==> src/rtl/port_pkt_tx.sv <==
// ---------------------------------------------------------------------------
// port_pkt_tx
//
// Per-port packet transmitter. Host requests are queued in a small FIFO.
// Each one is classified with the same legality rules the switch parser
// uses. Illegal requests are dropped and counted. Legal ones are presented
// to the switch as {source, target, type, data} over a valid/ready
// handshake. Packets leave in the order they were accepted.
//
// Optional feature (compile-time macro): TX_TIMEOUT_EN
//   When defined, a packet that stalls for TIMEOUT cycles is abandoned.
//   tx_timeout_o pulses for one cycle and the FSM returns to IDLE.
//   When undefined, SEND waits indefinitely and tx_timeout_o is tied to 0.
//
// Packet type encoding (tx_type_o):
//   2'd0 ERR (idle / no packet)
//   2'd1 SDP (single destination)
//   2'd2 MDP (2 or 3 destinations)
//   2'd3 BDP (broadcast)
//
// Ports:
//   clk          clock; all state changes on the rising edge
//   rst_n        asynchronous active-low reset
//   req_valid_i  host request valid
//   req_ready_o  FIFO not full (from the registered count)
//   req_target_i destination port mask of the request
//   req_data_i   request payload
//   tx_valid_o   packet valid toward the switch
//   tx_ready_i   switch accepts the packet
//   tx_source_o  one-hot source, 4'b0001 << PORT_ID (constant)
//   tx_target_o  destination mask of the current packet
//   tx_data_o    payload of the current packet
//   tx_type_o    packet type; ERR when idle
//   drop_cnt_o   saturating count of illegal requests
//   tx_timeout_o one-cycle abort pulse
//   busy_o       FIFO non-empty or packet in flight
// ---------------------------------------------------------------------------
module port_pkt_tx #(
    parameter int PORT_ID = 0,
    parameter int DATA_W  = 8,
    parameter int DEPTH   = 4,
    parameter int TIMEOUT = 16
) (
    input  logic              clk,
    input  logic              rst_n,
    input  logic              req_valid_i,
    output logic              req_ready_o,
    input  logic [3:0]        req_target_i,
    input  logic [DATA_W-1:0] req_data_i,
    output logic              tx_valid_o,
    input  logic              tx_ready_i,
    output logic [3:0]        tx_source_o,
    output logic [3:0]        tx_target_o,
    output logic [DATA_W-1:0] tx_data_o,
    output logic [1:0]        tx_type_o,
    output logic [7:0]        drop_cnt_o,
    output logic              tx_timeout_o,
    output logic              busy_o
);

    localparam int AW = (DEPTH > 1) ? $clog2(DEPTH) : 1;
    localparam int CW = $clog2(DEPTH + 1);
    localparam logic [3:0] SOURCE = 4'(4'b0001 << PORT_ID);

    localparam logic [1:0] TYPE_ERR = 2'd0;
    localparam logic [1:0] TYPE_SDP = 2'd1;
    localparam logic [1:0] TYPE_MDP = 2'd2;
    localparam logic [1:0] TYPE_BDP = 2'd3;

    typedef enum logic {
        IDLE = 1'b0,
        SEND = 1'b1
    } state_t;

    // ------------------------------------------------------------------
    // Request FIFO: entry = {target, data}
    // ------------------------------------------------------------------
    logic [DATA_W+3:0] mem_q [DEPTH];
    logic [AW-1:0]     wr_ptr_q, wr_ptr_d;
    logic [AW-1:0]     rd_ptr_q, rd_ptr_d;
    logic [CW-1:0]     count_q, count_d;
    logic              push;
    logic              pop;
    logic              fifo_nempty;

    // Full is judged on the registered count only, so a same-cycle pop
    // never lets a push through a full FIFO.
    assign req_ready_o = (count_q != CW'(DEPTH));
    assign fifo_nempty = (count_q != '0);
    assign push        = req_valid_i && req_ready_o;

    always_ff @(posedge clk) begin
        if (push) begin
            mem_q[wr_ptr_q] <= {req_target_i, req_data_i};
        end
    end

    // DEPTH is a power of two, so pointer overflow is the modulo wrap.
    always_comb begin
        wr_ptr_d = push ? wr_ptr_q + AW'(1) : wr_ptr_q;
        rd_ptr_d = pop  ? rd_ptr_q + AW'(1) : rd_ptr_q;
        count_d  = count_q;
        if (push && !pop) begin
            count_d = count_q + CW'(1);
        end else if (!push && pop) begin
            count_d = count_q - CW'(1);
        end
    end

    // ------------------------------------------------------------------
    // Classification of the FIFO head
    // ------------------------------------------------------------------
    logic [3:0]        head_target;
    logic [DATA_W-1:0] head_data;
    logic [2:0]        head_pop;
    logic [1:0]        head_type;
    logic              head_legal;

    assign head_target = mem_q[rd_ptr_q][DATA_W+3:DATA_W];
    assign head_data   = mem_q[rd_ptr_q][DATA_W-1:0];
    assign head_pop    = {2'b00, head_target[0]} + {2'b00, head_target[1]}
                       + {2'b00, head_target[2]} + {2'b00, head_target[3]};

    always_comb begin
        case (head_pop)
            3'd1:       head_type = TYPE_SDP;
            3'd2, 3'd3: head_type = TYPE_MDP;
            3'd4:       head_type = TYPE_BDP;
            default:    head_type = TYPE_ERR;
        endcase
    end

    // Targeting our own port is illegal except as part of a broadcast.
    assign head_legal = (head_target != 4'h0)
                     && (((head_target & SOURCE) == 4'h0) || (head_target == 4'hF));

    // ------------------------------------------------------------------
    // Transmit FSM
    // ------------------------------------------------------------------
    state_t            state_q, state_d;
    logic [3:0]        tx_target_q, tx_target_d;
    logic [DATA_W-1:0] tx_data_q, tx_data_d;
    logic [1:0]        tx_type_q, tx_type_d;
    logic [7:0]        drop_cnt_q, drop_cnt_d;
    logic              drop_inc;
`ifdef TX_TIMEOUT_EN
    logic [7:0]        stall_q, stall_d;
    logic              timeout_q, timeout_d;
`endif

    always_comb begin
        state_d     = state_q;
        tx_target_d = tx_target_q;
        tx_data_d   = tx_data_q;
        tx_type_d   = tx_type_q;
        pop         = 1'b0;
        drop_inc    = 1'b0;
`ifdef TX_TIMEOUT_EN
        stall_d     = stall_q;
        timeout_d   = 1'b0;
`endif
        case (state_q)
            IDLE: begin
                if (fifo_nempty) begin
                    pop = 1'b1;
                    if (head_legal) begin
                        tx_target_d = head_target;
                        tx_data_d   = head_data;
                        tx_type_d   = head_type;
                        state_d     = SEND;
`ifdef TX_TIMEOUT_EN
                        stall_d     = '0;
`endif
                    end else begin
                        drop_inc = 1'b1;
                    end
                end
            end
            SEND: begin
                if (tx_ready_i) begin
`ifdef TX_TIMEOUT_EN
                    stall_d = '0;
`endif
                    if (fifo_nempty) begin
                        pop = 1'b1;
                        if (head_legal) begin
                            // Back-to-back: next packet loads on the handshake edge.
                            tx_target_d = head_target;
                            tx_data_d   = head_data;
                            tx_type_d   = head_type;
                        end else begin
                            drop_inc  = 1'b1;
                            tx_type_d = TYPE_ERR;
                            state_d   = IDLE;
                        end
                    end else begin
                        tx_type_d = TYPE_ERR;
                        state_d   = IDLE;
                    end
                end
`ifdef TX_TIMEOUT_EN
                // This cycle is the TIMEOUT-th consecutive stall: abandon.
                else if (stall_q == 8'(TIMEOUT - 1)) begin
                    tx_type_d = TYPE_ERR;
                    timeout_d = 1'b1;
                    state_d   = IDLE;
                end else begin
                    stall_d = stall_q + 8'd1;
                end
`endif
            end
            default: state_d = IDLE;
        endcase
    end

    assign drop_cnt_d = (drop_inc && (drop_cnt_q != 8'hFF)) ? drop_cnt_q + 8'd1
                                                            : drop_cnt_q;

    always_ff @(posedge clk or negedge rst_n) begin
        if (!rst_n) begin
            state_q     <= IDLE;
            wr_ptr_q    <= '0;
            rd_ptr_q    <= '0;
            count_q     <= '0;
            tx_target_q <= '0;
            tx_data_q   <= '0;
            tx_type_q   <= TYPE_ERR;
            drop_cnt_q  <= '0;
        end else begin
            state_q     <= state_d;
            wr_ptr_q    <= wr_ptr_d;
            rd_ptr_q    <= rd_ptr_d;
            count_q     <= count_d;
            tx_target_q <= tx_target_d;
            tx_data_q   <= tx_data_d;
            tx_type_q   <= tx_type_d;
            drop_cnt_q  <= drop_cnt_d;
        end
    end

`ifdef TX_TIMEOUT_EN
    always_ff @(posedge clk or negedge rst_n) begin
        if (!rst_n) begin
            stall_q   <= '0;
            timeout_q <= 1'b0;
        end else begin
            stall_q   <= stall_d;
            timeout_q <= timeout_d;
        end
    end
    assign tx_timeout_o = timeout_q;
`else
    assign tx_timeout_o = 1'b0;
`endif

    assign tx_valid_o  = (state_q == SEND);
    assign tx_source_o = SOURCE;
    assign tx_target_o = tx_target_q;
    assign tx_data_o   = tx_data_q;
    assign tx_type_o   = tx_type_q;
    assign drop_cnt_o  = drop_cnt_q;
    assign busy_o      = fifo_nempty || tx_valid_o;

endmodule

==> config.mk <==
export PLATFORM = asap7
export DESIGN_NAME = port_pkt_tx
export DESIGN_NICKNAME = d
export VERILOG_FILES = /design/src/rtl/port_pkt_tx.sv
export SDC_FILE = /design/constraint.sdc
export NUM_CORES = 1
export LEC_CHECK = 0
export ABC_AREA = 1
export BUFFER_PORTS_ARGS = -buffer_cell BUFx2_ASAP7_75t_R
export CAP_MARGIN = 20
export CORE_MARGIN = 1
export CORE_UTILIZATION = 60
export CORNER = BC
export CTS_CLUSTER_SIZE = 10
export DETAILED_ROUTE_END_ITERATION = 10
export PLACE_DENSITY = 0.91
export SETUP_SLACK_MARGIN = 15.0
export SLEW_MARGIN = 20
export SYNTH_ARGS = -nofsm -noshare
export SYNTH_HDL_FRONTEND = slang
export SYNTH_SLANG_ARGS = --single-unit
export TNS_END_PERCENT = 5
==> constraint.sdc <==
# times in ps, capacitances in fF
create_clock -name clk -period 665 [get_ports clk]
set_clock_uncertainty 10 [all_clocks]
set_input_delay 66.5 -clock clk [delete_from_list [all_inputs] [get_ports clk]]
set_output_delay 66.5 -clock clk [all_outputs]
set_load 2 [all_outputs]
After elaboration in Yosys (flattened, before gate mapping)
Memory sizes are Yosys's and may differ from the RTL's.
Cells that the tools add are included.

word-level totals
  register bits = 30
  memory bits (writable) = 48
  bits of input ports = 16
  memories kept = 1

memory list
  memory  words  width  read ports  clocked after memory_dff  wr ports  line  text
  mem_q   4      12     1           0                         1         78    logic [DATA_W+3:0] mem_q [DEPTH];

cells by class
  add/subtract/negate cells = 8
  equal/unequal tests = 10
  mux-type cells = 30
  bitwise logic cells = 1
  reductions and logical operators = 15

operators with widths
  cell                                            number
  two-way mux 8 bit                               3
  case mux 8 bit (2 select lines)                 1
  two-way mux 4 bit                               3
  two-way mux 1 bit                               10
  two-way mux 2 bit                               5
  adder 8 x 1 -> 8 bit (second input constant)    1
  inequality test 8 bit (second input constant)   1
  case mux 4 bit (2 select lines)                 1
  == test 3 x 2 -> 1 bit (second input constant)  2
  two-way mux 3 bit                               2
  inequality test 2 bit (second input constant)   3
  case mux 1 bit (2 select lines)                 3
  case mux 2 bit (3 select lines)                 1
  logical AND 1 bit                               5
  adder 2 x 1 -> 2 bit (second input constant)    2
  == test 4 bit (second input constant)           1
  zero test 4 bit                                 1
  case mux 2 bit (2 select lines)                 1
  nonzero test 4 bit                              1
  adder 2 x 1 -> 3 bit                            1
  adder 3 x 1 -> 3 bit                            1
  adder 3 x 1 -> 3 bit (second input constant)    1
  == test 3 x 1 -> 1 bit (second input constant)  1
  == test 3 bit (second input constant)           1
  10 further kinds                                12

Depth between registers and ports, before layout
An unclocked memory read counts as a cell.

  word-level depth = 11
  gate-level depth with buffers = 14
  mapped depth without buffers = 12

Worst setup path before layout
OpenSTA, ideal clock, no wires.

  path type = flip-flop to flip-flop
  start = register rd_ptr_q[1]
  end = register tx_type_q[0], in the netlist tx_type_o[0]
  arrival = 246.1 ps
  data required time = 640.1 ps
  slack = 393.9 ps
  cell stages (with the launch flop) = 15
  period minus slack after synthesis = 271.1 ps
  path through = DFFASRHQNx1 > BUFx12f > INVx8 > BUFx12f > NOR2x1 > NOR2x1 > OR2x6 > INVx1 > FAx1 > AND2x2 > NOR2x1 > NOR2x1 > NOR2x1 > NAND2x1 > NAND2x2

between the ends
  longest elaborated chain between the ends = 11
  elaborated cells on any way between the ends = 23
  those cells by class = 3 x add/sub; 6 x eq/ne; 7 x mux; 6 x reduce/logical; 1 x memory

RTL lines
  item                             line  text
  from (decl)                      80    logic [AW-1:0] rd_ptr_q, rd_ptr_d;
  from (signal assigned)           232   rd_ptr_q <= rd_ptr_d;
  memory (4 x 12 bit) (*)          -
  via head_target[1]               113   logic [3:0] head_target;
  adder 1 x 1 -> 2 bit             121   assign head_pop = {2'b00, head_target[0]} + {2'b00, head_target[1]}
  adder 2 x 1 -> 3 bit             122   + {2'b00, head_target[2]} + {2'b00, head_target[3]};
  adder 3 x 1 -> 3 bit             122
  == test 3 x 2 -> 1 bit           125   case (head_pop)
  OR reduction 2 bit               125
  case mux 2 bit (3 select lines)  125
  two-way mux 2 bit                186   if (head_legal) begin
  two-way mux 2 bit                184   if (fifo_nempty) begin
  two-way mux 2 bit                180   if (tx_ready_i) begin
  case mux 2 bit (2 select lines)  162   case (state_q)
  to (signal assigned)             236   tx_type_q <= tx_type_d;
  to (decl)                        143   logic [1:0] tx_type_q, tx_type_d;

The timed path passes the listed nets; every way through them passes the cells marked *. The select of a mux whose other input is x is not followed.
A chain may end at the register's enable or synchronous reset.

Worst setup path in the final report
Same ends and word-level chain as after synthesis.

==> qor.txt <==
result of the run -> completed
setup repair after global routing missed its margin -> no
filler cell count -> 439
crit start category -> register
multi-input combinational cell area -> 27.2 um2
Clk pin slew, worst setup/hold paths -> 33 ps
wire length of the first global-routing pass -> 1470 um
via count of the first global-routing pass -> 3309
clock period minus worst slack -> 370 ps
hold_buf cts -> 0
routability cong. -> 0.515
latest clock arrival within the worst-skew pair -> 49 ps
fraction of the mapped netlist area in compound gates -> 17.6%
R2R Setup Slk -> 295 ps
Hold Vio Cnt, Final -> 0
proportion of layout cells with a drive suffix above 1 -> 25.4%
power density over the cells -> 17900 nW/um2
initial cell density of the core -> 62.5%
number of nets in the finished design -> 497
Leakage -> 33.8 nW
synthesized area -> 57.4 um2
post-cts repair resize count -> 0
detailed-route wire length -> 878 um
Yosys top cell by area -> DFFHQNx1
Final Max Tran Viols -> 0
clock tree from TritonCTS -> built
Floorplan Core Area -> 91.9 um2
final design utilization -> 68.0%
main combinational cell family by area after synthesis -> simple AND/OR/NAND/NOR gates
share of the synthesized area in the top cell type -> 24.4%
simple-gate share of the synthesized area -> 26.0%
Root Driver -> BUFx2
placement-stage cell area -> 61.2 um2
crit path capture type -> register
Max Cap Violations -> 0
area of the die -> 139 um2
number of rows created at floorplan -> 35
critical path peak fanout -> 31
layout overhead on the synthesized area -> 8.79%
launch instance of the worst register-to-register path -> rd_ptr_q[1]
detailed-route wire length per cell -> 1.58 um
CTS H-tree depth -> 3
global-route usage over all layers -> 8.11%
maximum clock frequency -> 2.70 GHz
total design power -> 1.12 mW
floorplan die height -> 11.8 um
footprint of the flip-flops and latches -> 25.4 um2
number of antenna repair diodes -> 0
DIE WIDTH -> 11.8 um
Post-Syn Instances -> 420
arrival time worst endpoint -> 394 ps
post-synthesis average cell area -> 0.137 um2
number of vias per cell -> 6.28
r2r worst-path depth -> 12
post-route cell area -> 62.5 um2
drc violations -> 0
final HPWL from detailed placement -> 637 um
type of the worst min-delay path -> input pin to async pin
count of cell types in the netlist -> 33
number of design-rule violations left by the first detailed-router iteration -> 111
share of the synthesized netlist area taken by xor and xnor gates -> 3.35%
DR vias -> 3487
CP Class -> register to register
# Post-CTS Setup Buffers -> 0
Clock Tree Buf Depth -> 2
count of port buffers added during placement -> 40
Inserted Clock Buffers -> 9
reg-to-reg critical path endpoint -> tx_type_o[0]
total gr overflow -> 0
Num Clock Sinks -> 78
Detailed Routing Iterations Pass 1 -> 3
period utilisation layout -> 55.6%
VDD IR max -> 4.93 mV
synthesis-stage register bit count -> 78
transition at the pin with the smallest max-transition slack -> 181 ps
final setup TNS -> 0 ps
critical path required time -> 690 ps
pin count of the biggest net entering global routing -> 32
proportion of synthesized chip area in sequential cells -> 44.2%
count of nets left with antenna violations after detail routing -> 0
top post-synthesis cells by area -> DFFHQNx1, DFFASRHQNx1, NAND2x1
number of synthesis warnings -> 1
# IOs -> 46
number of failing setup endpoints in the final timing report -> 0
Worst slew margin -> 43.6%
adder-cell share of the synthesized area -> 0.356%
stage by stage:
step / hold WS [ps] / instances / worst slack [ps]
global placement: 30.9 / 539 / 311
global route: 16.0 / 555 / 283
CTS: 17.7 / 555 / 298
detailed placement: 31.6 / 539 / 304
floorplan: 29.6 / 453 / 394
finish: 16.2 / 555 / 295
registers in the layout (all words and copies together), names as in the netlist:
signal and flops:
wr_ptr_q 2, tx_valid_o 1, drop_cnt_o 8, count_q 3, tx_target_o 4, tx_data_o 8
rd_ptr_q 2, tx_type_o 2, mem_q 48
synthesized netlist by cell type:
library cell and count:
AO32x1 8, OR4x1 1, NOR2x1 50, NOR2x2 5, DFFHQNx1 48, NAND2x1 72, INVx2 1, BUFx3 3
BUFx6f 1, BUFx2 16, OAI21x1 18, TIEHIx1 1, XOR2x2 11, NOR3x1 1, AO221x1 1, FAx1 1
OR2x6 1, NAND3x1 3, AND2x2 4, INVx1 45, TIELOx1 1, XNOR2x2 1, AND3x1 13, DFFASRHQNx1 30
NAND2x2 5, AOI211x1 1, INVx8 1, BUFx12f 4, AO21x1 34, OA21x2 36, OR2x2 1, NAND3x2 1
AOI21x1 1
cells by family after synthesis:
kind of cell | Yosys count
buffers and inverters | 71
XOR/XNOR | 12
AND/OR/NAND/NOR | 157
flip-flops | 78
other | 2
adder cells (fa/ha/maj) | 1
AO/OA/AOI/OAI | 99
critical path: stages (launching register included):
cell         delay [ps]
DFFASRHQNx1         119
INVx8                37
NOR2x1               15
NOR2x1               12
OR2x6                22
INVx1                13
FAx1                 46
AND2x2               23
NOR2x1                9
NOR2x1               10
NOR2x1               10
NAND2x1              11
NAND2x2               8
cell usage in the layout (no fill, tap or decap), types with 2 or more instances in the layout:
master	Yosys	layout
AND2x2	4	4
AND3x1	13	13
AO21x1	34	34
AO32x1	8	8
BUFx2	16	49
DFFASRHQNx1	30	30
DFFHQNx1	48	48
INVx1	45	45
INVx3	0	4
INVx5	0	2
NAND2x1	72	72
NAND2x2	5	5
NAND3x1	3	3
NOR2x1	50	50
NOR2x2	5	5
OA21x2	36	36
OAI21x1	18	18
TIEHIx1	1	31
TIELOx1	1	4
XOR2x2	11	11
area by class of cell:
| class | instances | area share (%) |
|---|---|---|
| Sequential cell | 78 | 40.6 |
| Tap cell | 70 | 3.27 |
| Inverter | 47 | 3.48 |
| Clock inverter | 7 | 0.980 |
| Clock buffer | 9 | 1.05 |
| Timing Repair Buffer | 40 | 4.67 |
| Multi-Input combinational cell | 269 | 43.5 |
| Tie cell | 35 | 2.45 |
layer usage:
layer | vias up | GRT usage, % | wire length, um
M6 | 0 | 0 | 0
M7 | - | 0 | 0
M3 | 184 | 16.1 | 412
M1 | 1410 | - | -
M2 | 1866 | 18.5 | 348
M5 | 0 | 2.63 | 30
M4 | 27 | 2.57 | 87
power breakdown:
part | internal (mW) | switching [mW] | leakage, nW
Combinational | 0.283 | 0.325 | 22.1
Clock | 0.0259 | 0.0685 | 0.848
Sequential | 0.324 | 0.0884 | 10.8
Total | 0.633 | 0.482 | 33.8
worst max path at each step:
stage | start | endpoint | cells after the start
finish | rd_ptr_q[1] | tx_type_o[0] | 12
global route | rd_ptr_q[1] | tx_type_o[0] | 12
CTS | rd_ptr_q[1] | tx_type_o[0] | 12
detailed placement | rd_ptr_q[1] | tx_type_o[0] | 12
global placement | rd_ptr_q[1] | tx_type_o[0] | 12
floorplan | rd_ptr_q[1] | tx_type_o[0] | 14
No activity file was read; power rests on OpenSTA's default activity.
